This run uses the IHP SG13G2 PDK with a modified .lib file. The gates' delay, capacitance and power values were changed, so the results differ from those of the original IHP SG13G2. The other PDK files (.lef, .gds, wire RC) are unchanged.

$ cat src/rtl/ctr_pipe_adder_if.sv
// Operand/result bus for ctr_pipe_adder: one valid/ready channel in, one out.
// Handshake: a beat transfers on a rising clock edge where valid && ready; the
// source holds valid and payload stable until that edge, and ready may depend
// combinationally on the sink's downstream ready.
interface ctr_pipe_adder_if #(
  parameter int WIDTH = 128
);
  logic             in_valid;
  logic             in_ready;
  logic             sub;
  logic [WIDTH-1:0] a;
  logic [WIDTH-1:0] b;
  logic             out_valid;
  logic             out_ready;
  logic [WIDTH-1:0] s;
  logic             carry_out;

  modport master (
    output in_valid, sub, a, b, out_ready,
    input  in_ready, out_valid, s, carry_out
  );

  modport slave (
    input  in_valid, sub, a, b, out_ready,
    output in_ready, out_valid, s, carry_out
  );
endinterface

$ cat src/rtl/ctr_pipe_adder.sv
// Deskewed pipelined WIDTH-bit adder/subtractor, one SEG-bit segment per stage,
// with a single global advance enable and synchronous flush.
module ctr_pipe_adder #(
  parameter int WIDTH = 128,
  parameter int SEG   = 32
) (
  input logic              i_clk,
  input logic              i_rst,
  input logic              i_flush,
  ctr_pipe_adder_if.slave  bus
);
  // WIDTH must be a multiple of SEG.
  localparam int N = WIDTH / SEG;

  logic w_adv;
  logic w_out_valid;

  assign w_adv        = !w_out_valid || bus.out_ready;
  assign bus.in_ready = w_adv && !i_flush;

  for (genvar k = 0; k < N; k++) begin : g_stage
    localparam int REM  = WIDTH - k * SEG;
    localparam int DONE = (k + 1) * SEG;

    logic [REM-1:0]  w_a;
    logic [REM-1:0]  w_b;
    logic            w_ci;
    logic            w_vi;
    logic [SEG:0]    w_sum;
    logic [DONE-1:0] w_s_next;

    logic [DONE-1:0] r_s;
    logic            r_c;
    logic            r_v;

    // Stage k sees only its unprocessed operand bits, LSB-aligned to segment k.
    if (k == 0) begin : g_first
      assign w_a      = bus.a;
      assign w_b      = bus.sub ? ~bus.b : bus.b;
      assign w_ci     = bus.sub;
      assign w_vi     = bus.in_valid;
      assign w_s_next = w_sum[SEG-1:0];
    end else begin : g_next
      assign w_a      = g_stage[k-1].g_fwd.r_a;
      assign w_b      = g_stage[k-1].g_fwd.r_b;
      assign w_ci     = g_stage[k-1].r_c;
      assign w_vi     = g_stage[k-1].r_v;
      assign w_s_next = {w_sum[SEG-1:0], g_stage[k-1].r_s};
    end

    assign w_sum = {1'b0, w_a[SEG-1:0]} + {1'b0, w_b[SEG-1:0]} + {{SEG{1'b0}}, w_ci};

    always_ff @(posedge i_clk or posedge i_rst) begin
      if (i_rst) begin
        r_s <= '0;
        r_c <= 1'b0;
        r_v <= 1'b0;
      end else begin
        if (i_flush) begin
          r_v <= 1'b0;
        end else if (w_adv) begin
          r_v <= w_vi;
        end
        if (w_adv) begin
          r_s <= w_s_next;
          r_c <= w_sum[SEG];
        end
      end
    end

    if (k < N - 1) begin : g_fwd
      logic [REM-SEG-1:0] r_a;
      logic [REM-SEG-1:0] r_b;

      always_ff @(posedge i_clk or posedge i_rst) begin
        if (i_rst) begin
          r_a <= '0;
          r_b <= '0;
        end else if (w_adv) begin
          r_a <= w_a[REM-1:SEG];
          r_b <= w_b[REM-1:SEG];
        end
      end
    end
  end

  assign w_out_valid   = g_stage[N-1].r_v;
  assign bus.out_valid = w_out_valid;
  assign bus.s         = g_stage[N-1].r_s;
  assign bus.carry_out = g_stage[N-1].r_c;
endmodule

$ cat src/flat_wrapper.sv
// flat-port wrapper written by rule: the top's interface ports become plain ports
module ctr_pipe_adder_flat 
#(
  parameter int WIDTH = 128,
  parameter int SEG   = 32
)
  (i_clk, i_rst, i_flush, bus_in_valid, bus_sub, bus_a, bus_b, bus_out_ready, bus_in_ready, bus_out_valid, bus_s, bus_carry_out);
  ctr_pipe_adder_if #(.WIDTH(WIDTH)) bus_i ();
  input logic i_clk;
  input logic i_rst;
  input logic i_flush;
  input wire logic [$bits(bus_i.in_valid)-1:0] bus_in_valid;
  input wire logic [$bits(bus_i.sub)-1:0] bus_sub;
  input wire logic [$bits(bus_i.a)-1:0] bus_a;
  input wire logic [$bits(bus_i.b)-1:0] bus_b;
  input wire logic [$bits(bus_i.out_ready)-1:0] bus_out_ready;
  output wire logic [$bits(bus_i.in_ready)-1:0] bus_in_ready;
  output wire logic [$bits(bus_i.out_valid)-1:0] bus_out_valid;
  output wire logic [$bits(bus_i.s)-1:0] bus_s;
  output wire logic [$bits(bus_i.carry_out)-1:0] bus_carry_out;
  assign bus_i.in_valid = bus_in_valid;
  assign bus_i.sub = bus_sub;
  assign bus_i.a = bus_a;
  assign bus_i.b = bus_b;
  assign bus_i.out_ready = bus_out_ready;
  assign bus_in_ready = bus_i.in_ready;
  assign bus_out_valid = bus_i.out_valid;
  assign bus_s = bus_i.s;
  assign bus_carry_out = bus_i.carry_out;
  ctr_pipe_adder #(.WIDTH(WIDTH), .SEG(SEG)) u_core (.i_clk(i_clk), .i_rst(i_rst), .i_flush(i_flush), .bus(bus_i));
endmodule
$ cat config.mk
export PLATFORM = ihp-sg13g2
export DESIGN_NAME = ctr_pipe_adder_flat
export DESIGN_NICKNAME = d
export VERILOG_FILES = /design/src/rtl/ctr_pipe_adder_if.sv /design/src/rtl/ctr_pipe_adder.sv /design/src/flat_wrapper.sv
export SDC_FILE = /design/constraint.sdc
export NUM_CORES = 2
export LEC_CHECK = 0
export BUFFER_PORTS_ARGS = -buffer_cell sg13g2_buf_2
export CAP_MARGIN = 20
export CORE_ASPECT_RATIO = 1.5
export CORE_UTILIZATION = 59
export DETAILED_ROUTE_END_ITERATION = 10
export LIB_FILES = /design/modified/sg13g2_stdcell_typ_1p20V_25C.lib
export PLACE_DENSITY = 0.9
export SETUP_SLACK_MARGIN = 0.05
export SLEW_MARGIN = 20
export SYNTH_ARGS = -nofsm -noshare
export SYNTH_HDL_FRONTEND = slang
export SYNTH_SLANG_ARGS = --single-unit
$ cat constraint.sdc
create_clock -name i_clk -period 11.5 [get_ports i_clk]
set_clock_uncertainty 0.15 [all_clocks]
set_input_delay 0 -clock i_clk [delete_from_list [all_inputs] [get_ports i_clk]]
set_output_delay 0 -clock i_clk [all_outputs]
set_load 0.01 [all_outputs]
$ cat ihp-sg13g2_excerpts/config.mk
# Some lines of ihp-sg13g2/config.mk
# A value set with ?= is a default, which the design's own settings replace.
export DONT_USE_CELLS += \
sg13g2_lgcp_1 \
sg13g2_sighold \
sg13g2_slgcp_1 \
sg13g2_dfrbp_2
export CORE_MARGIN ?= 17.5
export PLACE_DENSITY ?= 0.65
export MIN_ROUTING_LAYER    ?= Metal2
export MAX_ROUTING_LAYER    ?= Metal5
$ cat ihp-sg13g2_excerpts/tech.lef
# Some lines of ihp-sg13g2/lef/sg13g2_tech.lef
LAYER Metal2
  TYPE ROUTING ;
  DIRECTION VERTICAL ;
  PITCH 0.48 ;
  WIDTH 0.20 ;
END Metal2
LAYER Metal3
  TYPE ROUTING ;
  DIRECTION HORIZONTAL ;
  PITCH 0.42 ;
  WIDTH 0.20 ;
END Metal3
LAYER Metal4
  TYPE ROUTING ;
  DIRECTION VERTICAL ;
  PITCH 0.48 ;
  WIDTH 0.20 ;
END Metal4
LAYER Metal5
  TYPE ROUTING ;
  DIRECTION HORIZONTAL ;
  PITCH 0.42 ;
  WIDTH 0.20 ;
END Metal5
# Some lines of ihp-sg13g2/lef/sg13g2_stdcell.lef
SITE CoreSite
  CLASS CORE ;
  SIZE 0.48 BY 3.78 ;
END CoreSite
$ cat ihp-sg13g2_excerpts/setRC.tcl
# Some lines of ihp-sg13g2/setRC.tcl
# Resistance in kohm and capacitance in pF, per um of wire. Final timing uses extracted values instead.
set_layer_rc -layer Metal2 -resistance 2.53519E-03 -capacitance 1.69121E-04
set_layer_rc -layer Metal3 -resistance 1.54329E-03 -capacitance 1.82832E-04
set_layer_rc -layer Metal4 -resistance 6.31424E-04 -capacitance 1.66454E-04
set_layer_rc -layer Metal5 -resistance 6.84051E-04 -capacitance 8.57431E-05
set_wire_rc -signal -resistance 2.07259E-03 -capacitance 1.73072E-04
set_wire_rc -clock -resistance 2.48603E-03 -capacitance 1.44812E-04
$ cat ihp-sg13g2_excerpts/modified/cells.lib
/* modified .lib: these are not the original PDK's values */
/* Excerpt of the modified library that the flow read. Cells: for some kinds of gate, the type with
   the most total area after synthesis. Some cells of the worst setup path after synthesis are
   included. Some of that path's arcs have their delay table, with only the index points near the
   path's slews and loads. Of an arc's conditions, only those that set its delay on the path are
   kept. Further tables are examples, with their first few index points only. Everything else is
   left out. */
/* /design/modified/sg13g2_stdcell_typ_1p20V_25C.lib (modified) */
library (sg13g2_stdcell_typ_1p20V_25C) {
  delay_model : table_lookup;
  capacitive_load_unit (1,pf);
  leakage_power_unit : "1pW";
  time_unit : "1ns";
  voltage_unit : "1V";
  nom_voltage : 1.2;
  power_lut_template (POWER_7x7ds1) {
    variable_1 : input_transition_time;
    variable_2 : total_output_net_capacitance;
  }
  lu_table_template (TIMING_DELAY_7x7ds1) {
    variable_1 : input_net_transition;
    variable_2 : total_output_net_capacitance;
  }
  power_lut_template (passive_POWER_7x1ds1) {
    variable_1 : input_transition_time;
  }
  cell (sg13g2_a21oi_1) {
    area : 9.072;
    cell_leakage_power : 227.809;
    pin (Y) {
      direction : "output";
      function : "!((A1*A2)+B1)";
    }
    pin (A1) {
      direction : "input";
      capacitance : 0.00313448;
    }
    pin (A2) {
      direction : "input";
      capacitance : 0.00317147;
    }
    pin (B1) {
      direction : "input";
      capacitance : 0.00299342;
    }
  }
  cell (sg13g2_a221oi_1) {
    area : 14.5152;
    pin (Y) {
      direction : "output";
      function : "!((A1*A2)+(B1*B2)+C1)";
      timing () {
        related_pin : "B1";
        timing_sense : negative_unate;
        timing_type : combinational;
        when : "(A1 * !A2 * B2 * !C1)";
        cell_fall (TIMING_DELAY_7x7ds1) {
          index_1 ("0.0186, 0.0966");
          index_2 ("0.001, 0.0234, 0.039");
          values ( \
            "0.069919, 0.215031, 0.313615", \
            "0.11817, 0.279787, 0.379048" \
          );
        }
      }
    }
    pin (A1) {
      direction : "input";
      capacitance : 0.00308521;
    }
    pin (A2) {
      direction : "input";
      capacitance : 0.00312257;
    }
    pin (B1) {
      direction : "input";
      capacitance : 0.00304151;
    }
    pin (B2) {
      direction : "input";
      capacitance : 0.00314141;
    }
    pin (C1) {
      direction : "input";
      capacitance : 0.00297014;
    }
  }
  cell (sg13g2_and2_1) {
    area : 9.072;
    cell_leakage_power : 240.818;
    pin (X) {
      direction : "output";
      function : "(A*B)";
    }
    pin (A) {
      direction : "input";
      capacitance : 0.0022883;
    }
    pin (B) {
      direction : "input";
      capacitance : 0.00228251;
    }
  }
  cell (sg13g2_and4_1) {
    area : 14.5152;
    pin (X) {
      direction : "output";
      function : "(A*B*C*D)";
      timing () {
        related_pin : "A";
        timing_sense : positive_unate;
        timing_type : combinational;
        cell_rise (TIMING_DELAY_7x7ds1) {
          index_1 ("0.0186, 0.0966");
          index_2 ("0.001, 0.0234");
          values ( \
            "0.164985, 0.285142", \
            "0.208597, 0.329749" \
          );
        }
      }
    }
    pin (A) {
      direction : "input";
      capacitance : 0.00213279;
    }
    pin (B) {
      direction : "input";
      capacitance : 0.00224621;
    }
    pin (C) {
      direction : "input";
      capacitance : 0.00224207;
    }
    pin (D) {
      direction : "input";
      capacitance : 0.00224924;
    }
  }
  cell (sg13g2_buf_1) {
    area : 7.2576;
    cell_leakage_power : 132.38;
    pin (X) {
      direction : "output";
      function : "A";
    }
    pin (A) {
      direction : "input";
      capacitance : 0.00187861;
    }
  }
  cell (sg13g2_buf_4) {
    area : 14.5152;
    pin (X) {
      direction : "output";
      function : "A";
      timing () {
        related_pin : "A";
        timing_sense : positive_unate;
        timing_type : combinational;
        cell_fall (TIMING_DELAY_7x7ds1) {
          index_1 ("0.0186, 0.0966, 0.174, 0.3294");
          index_2 ("0.001, 0.0936");
          values ( \
            "0.0711868, 0.144376", \
            "0.113823, 0.188163", \
            "0.141958, 0.218676", \
            "0.181994, 0.264234" \
          );
        }
      }
    }
    pin (A) {
      direction : "input";
      capacitance : 0.00307278;
    }
  }
  cell (sg13g2_dfrbpq_1) {
    area : 48.9888;
    cell_leakage_power : 1112.92;
    pin (Q) {
      direction : "output";
      function : "IQ";
      timing () {
        related_pin : "CLK";
        timing_sense : non_unate;
        timing_type : rising_edge;
        cell_rise (TIMING_DELAY_7x7ds1) {
          index_1 ("0.0186, 0.0966");
          index_2 ("0.001, 0.0234");
          values ( \
            "0.137555, 0.194969", \
            "0.170617, 0.228538" \
          );
        }
      }
    }
    pin (CLK) {
      direction : "input";
      capacitance : 0.00232653;
      internal_power () {
        rise_power (passive_POWER_7x1ds1) {
          index_1 ("0.0186, 0.0966, 0.174");
          values ( \
            "0.00629668, 0.00607648, 0.00609153" \
          );
        }
      }
    }
    pin (D) {
      direction : "input";
      capacitance : 0.00119248;
    }
    pin (RESET_B) {
      direction : "input";
      capacitance : 0.00427279;
    }
    ff (IQ,IQN) {
      clear : "RESET_B'";
      clocked_on : "CLK";
      next_state : "D";
    }
  }
  cell (sg13g2_inv_1) {
    area : 5.4432;
    cell_leakage_power : 81.9042;
    pin (Y) {
      direction : "output";
      function : "!(A)";
      timing () {
        related_pin : "A";
        timing_sense : negative_unate;
        timing_type : combinational;
        cell_rise (TIMING_DELAY_7x7ds1) {
          index_1 ("0.0186, 0.0966, 0.174");
          index_2 ("0.001, 0.0234");
          values ( \
            "0.0166574, 0.0687665", \
            "0.0322651, 0.103177", \
            "0.040062, 0.130434" \
          );
        }
      }
    }
    pin (A) {
      direction : "input";
      capacitance : 0.00260938;
    }
  }
  cell (sg13g2_mux2_1) {
    area : 18.144;
    cell_leakage_power : 310.387;
    pin (X) {
      direction : "output";
      function : "(!S*A0)+(S*A1)";
      timing () {
        related_pin : "A0";
        timing_sense : positive_unate;
        timing_type : combinational;
        cell_rise (TIMING_DELAY_7x7ds1) {
          index_1 ("0.0186, 0.0966, 0.174");
          index_2 ("0.001, 0.0234, 0.039");
          values ( \
            "0.074652, 0.141382, 0.183326", \
            "0.108209, 0.175254, 0.217289", \
            "0.131045, 0.198933, 0.241104" \
          );
        }
      }
      internal_power () {
        related_pin : "S";
        rise_power (POWER_7x7ds1) {
          index_1 ("0.0186, 0.0966, 0.174");
          index_2 ("0.001, 0.0234");
          values ( \
            "0.00780602, 0.00813334", \
            "0.00772747, 0.00803819", \
            "0.00770064, 0.00795047" \
          );
        }
      }
    }
    pin (A0) {
      direction : "input";
      capacitance : 0.00236347;
    }
    pin (A1) {
      direction : "input";
      capacitance : 0.00245192;
    }
    pin (S) {
      direction : "input";
      capacitance : 0.00429276;
    }
  }
  cell (sg13g2_nand2_1) {
    area : 7.2576;
    cell_leakage_power : 139.742;
    pin (Y) {
      direction : "output";
      function : "!(A*B)";
    }
    pin (A) {
      direction : "input";
      capacitance : 0.00279935;
    }
    pin (B) {
      direction : "input";
      capacitance : 0.00288878;
    }
  }
  cell (sg13g2_nand3_1) {
    area : 9.072;
    pin (Y) {
      direction : "output";
      function : "!(A*B*C)";
      timing () {
        related_pin : "C";
        timing_sense : negative_unate;
        timing_type : combinational;
        cell_fall (TIMING_DELAY_7x7ds1) {
          index_1 ("0.0966, 0.174, 0.3294");
          index_2 ("0.001, 0.0234");
          values ( \
            "0.082064, 0.221525", \
            "0.0988901, 0.247681", \
            "0.122017, 0.292475" \
          );
        }
      }
    }
    pin (A) {
      direction : "input";
      capacitance : 0.00279338;
    }
    pin (B) {
      direction : "input";
      capacitance : 0.00291921;
    }
    pin (C) {
      direction : "input";
      capacitance : 0.00288979;
    }
  }
  cell (sg13g2_nor2_1) {
    area : 7.2576;
    cell_leakage_power : 101.167;
    pin (Y) {
      direction : "output";
      function : "!(A+B)";
      timing () {
        related_pin : "A";
        timing_sense : negative_unate;
        timing_type : combinational;
        cell_rise (TIMING_DELAY_7x7ds1) {
          index_1 ("0.0186, 0.0966");
          index_2 ("0.001, 0.0234, 0.039");
          values ( \
            "0.0444648, 0.183292, 0.278458", \
            "0.0695472, 0.216282, 0.311768" \
          );
        }
      }
    }
    pin (A) {
      direction : "input";
      capacitance : 0.00294946;
    }
    pin (B) {
      direction : "input";
      capacitance : 0.00283149;
    }
  }
  cell (sg13g2_o21ai_1) {
    area : 9.072;
    cell_leakage_power : 184.894;
    pin (Y) {
      direction : "output";
      function : "!((A1+A2)*B1)";
      timing () {
        related_pin : "A2";
        timing_sense : negative_unate;
        timing_type : combinational;
        cell_fall (TIMING_DELAY_7x7ds1) {
          index_1 ("0.0186, 0.0966");
          index_2 ("0.001, 0.0234");
          values ( \
            "0.0393224, 0.133673", \
            "0.0625656, 0.168741" \
          );
        }
      }
    }
    pin (A1) {
      direction : "input";
      capacitance : 0.00354013;
    }
    pin (A2) {
      direction : "input";
      capacitance : 0.00350763;
    }
    pin (B1) {
      direction : "input";
      capacitance : 0.00337011;
    }
  }
  cell (sg13g2_or2_1) {
    area : 9.072;
    cell_leakage_power : 229.79;
    pin (X) {
      direction : "output";
      function : "(A+B)";
      timing () {
        related_pin : "A";
        timing_sense : positive_unate;
        timing_type : combinational;
        cell_rise (TIMING_DELAY_7x7ds1) {
          index_1 ("0.0186, 0.0966, 0.174");
          index_2 ("0.001, 0.0234");
          values ( \
            "0.052421, 0.113777", \
            "0.0869833, 0.148826", \
            "0.109272, 0.171924" \
          );
        }
      }
    }
    pin (A) {
      direction : "input";
      capacitance : 0.00229594;
    }
    pin (B) {
      direction : "input";
      capacitance : 0.00213632;
    }
  }
  cell (sg13g2_xnor2_1) {
    area : 14.5152;
    cell_leakage_power : 379.796;
    pin (Y) {
      direction : "output";
      function : "!(A^B)";
      timing () {
        related_pin : "B";
        timing_sense : positive_unate;
        timing_type : combinational;
        when : "A";
        cell_rise (TIMING_DELAY_7x7ds1) {
          index_1 ("0.174, 0.3294");
          index_2 ("0.001, 0.0234");
          values ( \
            "0.109511, 0.171814", \
            "0.13665, 0.2012" \
          );
        }
      }
      internal_power () {
        related_pin : "B";
        rise_power (POWER_7x7ds1) {
          index_1 ("0.0186, 0.0966");
          index_2 ("0.001, 0.0234");
          values ( \
            "0.00532962, 0.00530747", \
            "0.0051037, 0.00520933" \
          );
        }
      }
    }
    pin (A) {
      direction : "input";
      capacitance : 0.00444121;
    }
    pin (B) {
      direction : "input";
      capacitance : 0.00401976;
    }
  }
}
The following results are with the modified .lib, not the original.
Cells and area after synthesis, for the excerpt's cell types

Cells by type:

| cell                          | number | area of all instances (µm²) |
|---|---|---|
| dfrbpq_1                      | 712    | 34880.0 |
| mux2_1                        | 476    | 8636.5 |
| xnor2_1                       | 281    | 4078.8 |
| o21ai_1                       | 302    | 2739.7 |
| buf_1                         | 368    | 2670.8 |
| nand2_1                       | 298    | 2162.8 |
| a21oi_1                       | 177    | 1605.7 |
| nor2_1                        | 187    | 1357.2 |
| a221oi_1                      | 32     | 464.5 |
| nand3_1                       | 50     | 453.6 |
| or2_1                         | 44     | 399.2 |
| inv_1                         | 68     | 370.1 |
| and2_1                        | 40     | 362.9 |
| buf_4                         | 16     | 232.2 |
| and4_1                        | 5      | 72.6 |
| types not in the excerpt (20) | 336    | 4010.4 |
| total                         | 3392   | 64497.1 |

Worst setup path after synthesis, arc by arc

No wires, ideal clock.

Kind: input to register
Arrival at the input port: 0.0000 ns

Arcs:

| cell     | timing arc | transitions  | input transition (ns) | fanout | load capacitance (pF) | arc delay (ns) |
|---|---|---|---|---|---|---|
| buf_16   | A -> X     | fall -> fall | 0.0000                | 6      | 0.0186                | 0.0654 |
| a21o_1   | A2 -> X    | fall -> fall | 0.0215                | 1      | 0.0033                | 0.1657 |
| o21ai_1  | B1 -> Y    | fall -> rise | 0.0435                | 1      | 0.0030                | 0.0414 |
| a221oi_1 | B1 -> Y    | rise -> fall | 0.0673                | 1      | 0.0029                | 0.1135 |
| buf_4    | A -> X     | fall -> fall | 0.1061                | 5      | 0.0168                | 0.1300 |
| o21ai_1  | A1 -> Y    | fall -> rise | 0.0352                | 2      | 0.0050                | 0.1007 |
| and4_1   | A -> X     | rise -> rise | 0.0883                | 2      | 0.0058                | 0.2300 |
| o21ai_1  | A1 -> Y    | rise -> fall | 0.0730                | 1      | 0.0029                | 0.0738 |
| buf_4    | A -> X     | fall -> fall | 0.0447                | 6      | 0.0198                | 0.1004 |
| a221oi_1 | B1 -> Y    | fall -> rise | 0.0352                | 3      | 0.0091                | 0.2661 |
| nand3_1  | C -> Y     | rise -> fall | 0.2784                | 2      | 0.0107                | 0.1853 |
| a21oi_2  | A2 -> Y    | fall -> rise | 0.1309                | 2      | 0.0075                | 0.1628 |
| a221oi_1 | A1 -> Y    | rise -> fall | 0.1025                | 1      | 0.0029                | 0.1508 |
| buf_4    | A -> X     | fall -> fall | 0.1196                | 5      | 0.0146                | 0.1332 |
| a21o_1   | A2 -> X    | fall -> fall | 0.0341                | 2      | 0.0060                | 0.1855 |
| a22oi_1  | A1 -> Y    | fall -> rise | 0.0556                | 1      | 0.0032                | 0.1232 |
| buf_4    | A -> X     | rise -> rise | 0.1078                | 4      | 0.0145                | 0.1460 |
| a21oi_2  | A1 -> Y    | rise -> fall | 0.0406                | 1      | 0.0031                | 0.0742 |
| a221oi_1 | A2 -> Y    | fall -> rise | 0.0542                | 1      | 0.0040                | 0.2442 |
| xnor2_1  | B -> Y     | rise -> rise | 0.1840                | 1      | 0.0037                | 0.1188 |
| o21ai_1  | A2 -> Y    | rise -> fall | 0.0792                | 1      | 0.0012                | 0.0583 |

Arrival time: 2.8692 ns
Required time: 11.2380 ns
Setup slack: 8.3688 ns

The following results are with the modified .lib, not the original.
==> metrics.cfg <==
[run_status]
status = complete, but fails checks
violations = max-fanout violations

[sta]
finalHoldViolCount = 0
tightest_slew_ns = 0.9858
period_needed_ns = 5.122
slew_viol_final = 0
setup_violations = 0
slew_headroom = 0.6068
rsz0062_at_grt = no
fin_crit_sh = 0.4454
final.setup.tns_ns = 0
max_clock_freq_mhz = 195.3
drv_fanout = 1

[place]
post-dp-hpwl_um = 89620
place_inst = 3697
gp_congestion = 0.5649
placedInstanceArea_um2 = 67180
port_buffers = 392

[power_and_ir_drop]
ir_drop_mv = 2.148
total_power_mw = 4.714
p_leak_nw = 4069
p_per_area_nw_per_um2 = 61.30

[clock_tree]
cts_root_buf = buf_16
ctsResizeCount = 0
clk_pin_slew_worst_paths_ns = 0.03
clock_path_buffers = 3
clk_latency_ns = 0.37
clock_sinks = 712
cts-htree-levels = 4
cts_buffers = 106
cts_tree = done

[floorplanning]
io_pins = 393
well_tap_count = 0
die_area_um2 = 134200
initial_core_util = 0.5978
rows = 106
die_h_um = 439.9
fp.dieW_um = 305.0
design.core.area_um2 = 107900

[layout]
nets = 4348
syn2layout_area_growth_pct = 19.22
final_cells = 4091
drive_gt1_frac = 0.1261
fin_area_um2 = 76900
antenna_cells = 0

[global_route]
grt_overflow = 0
grt_start_max_net_pins = 17
antenna_found_initial = 1
grt_pass1_wl_um = 215800
track_usage = 0.1361
first_global_vias = 27870

[detailed_routing]
dr.pass1.iters = 5
drc_errors = 0
routed_wl_um = 143400
first_iter_violations = 2351
drtAntennaViolNets = 0
drt-metal2-wl_um = 76300
via_per_inst = 6.984
dr_wl_metal4_um = 12250
route.vias.total = 28570
wire_per_inst_um = 35.06
wl_metal3_um = 54780

[synthesis]
avgSynthCellArea_um2 = 19.01
yosys_warnings = 1
synth_cell_type_count = 35
synth_seq_cells = 712
yosysTopAreaCell = dfrbpq_1
syn_nets = 3654
synth-seq-area-share = 0.5408
synth-main-ff-cell = dfrbpq_1
synth_common_cells = dfrbpq_1 (712), mux2_1 (476), buf_1 (368)
yosys-top-cells-area = dfrbpq_1 (54%), mux2_1 (13%), xnor2_1 (6.3%)
synth_area_um2 = 64500
synth_top_area_frac = 0.5408
postSynthCellCount = 3392
synth.most_common_cell = dfrbpq_1

[setup_path]
worst-path-max-fanout = 6
max_stage_delay_ns = 0.61
crit_arrival_ns = 5.21
critPathCaptureType = flip-flop
critPathSlowestCell = a221oi_1
critPathLaunchType = primary input
crit_chain = dlygate4sd3_1, buf_2, a21o_1, o21ai_1, a221oi_1, nand3_1, and4_1, o21ai_1, a221oi_1, nand3_1, a21oi_2, a221oi_1, a21o_1, a22oi_1, a21oi_2, a221oi_1, xnor2_1, dlygate4sd3_1, o21ai_1
critPathRequiredTime_ns = 11.59
crit_top_cell = a221oi_1
path_class = in -> reg

[worst_hold_path]
hold_path_class = in -> reg

[flow_run]
maxCapViolCount = 0

-- kinds of logic (layout without fill, tap and decap cells) --
group / count (synthesis) / in the layout / synth area share
DFF: 712 / 712 / 0.5408
AOI/OAI and AO/OA: 588 / 588 / 0.08902
xor gates and xnor gates: 374 / 374 / 0.08417
and+or+nand+nor: 757 / 757 / 0.09573
muxes: 476 / 476 / 0.1339
buffers and inverters: 485 / 1184 / 0.05638
-- final cells by class --
type	count	area, um^2
sequential	712	34880
fill	3921	31000
multi-input combinational	2195	25980
timing repair buffer	1002	10530
clock buffer	113	5126
inverter	69	377.4
-- metrics by stage --
step,setup WS [ns],hold slack (ns),utilization
global placement,7.316,0.02204,0.6227
finish,6.378,0.06180,0.7127
detailed placement,7.188,0.02930,0.6227
floorplan,3.188,-0.06012,-
CTS,6.808,0.0005492,0.7127
global route,6.167,0.01148,0.7127
-- metal layers --
layer | GRT usage | up-vias | share of wire
Metal5 | 0 | - | 0.00078
Metal4 | 0.01838 | 29 | 0.085
Metal3 | 0.1803 | 1553 | 0.38
Metal2 | 0.3657 | 13690 | 0.53
Metal1 | - | 13300 | -
-- where the power goes --
part           internal (mW)  switching, mW
combinational          0.343          0.462
clock                  0.754          0.675
sequential              2.24          0.233
total                   3.34           1.37
-- cells in the final DEF (no fill, tap or decap) --
cell and n:
mux2_1 476, inv_1 68, o21ai_1 302, a221oi_1 32, and4_1 5, or2_1 44
dfrbpq_1 712, nor3_1 20, nor2b_1 20, nor4_1 10, and3_1 5, or3_1 11
a21o_1 38, nor2_2 1, buf_1 329, inv_2 1, nand3b_1 9, nand2_1 298
nand2b_1 36, nor2_1 187, dlygate4sd3_1 281, nor2b_2 1, nand4_1 18, nand3_1 50
and2_1 40, xor2_1 93, xnor2_1 281, nor3_2 1, a21oi_1 177, buf_16 113
a21oi_2 7, a22oi_1 32, buf_2 392, or4_1 1
-- critical path: cells and delay by family --
family / cells / cell delay, ns
compound gates: 12 / 3.41
buf+inv: 3 / 0.99
simple gates: 3 / 0.69
xor+xnor: 1 / 0.11
-- state kept, by name, summed over array words and instances, names as in the netlist --
register,count
u_core.g_stage.g_fwd.r_a,192
u_core.g_stage.g_fwd.r_b,192
u_core.g_stage.r_s,192
u_core.bus.s,128
u_core.g_stage.r_c,3
u_core.g_stage.r_v,3
u_core.bus.carry_out,1
u_core.bus.out_valid,1
-- what timing repair did --
item,CTS,global route
setup buffers,0,0
hold buffers,281,0
setup endpoints to repair,0,0
endpoints found under the hold margin,238,0
-- worst paths after layout --
path / endpoint / slack, ns / start / depth (start not counted)
setup / recovery: u_core.g_stage[0].r_s[31]$_DFFE_PP0P_ / 6.38 / bus_b[0] / 19
hold / removal: u_core.g_stage[0].r_s[16]$_DFFE_PP0P_ / 0.06 / bus_b[16] / 6
setup reg to reg: u_core.bus.s[127]$_DFFE_PP0P_ / 7.12 / u_core.g_stage[2].g_fwd.r_b[6]$_DFFE_PP0P_ / 16
hold reg to reg: u_core.bus.s[98]$_DFFE_PP0P_ / 0.10 / u_core.bus.s[98]$_DFFE_PP0P_ / 2
max in group asynchronous: u_core.g_stage[0].g_fwd.r_a[71]$_DFFE_PP0P_ / 9.06 / i_rst / 11
min in group asynchronous: u_core.g_stage[2].r_s[32]$_DFFE_PP0P_ / 0.21 / i_rst / 3
Power figures use the tool's default switching activity.
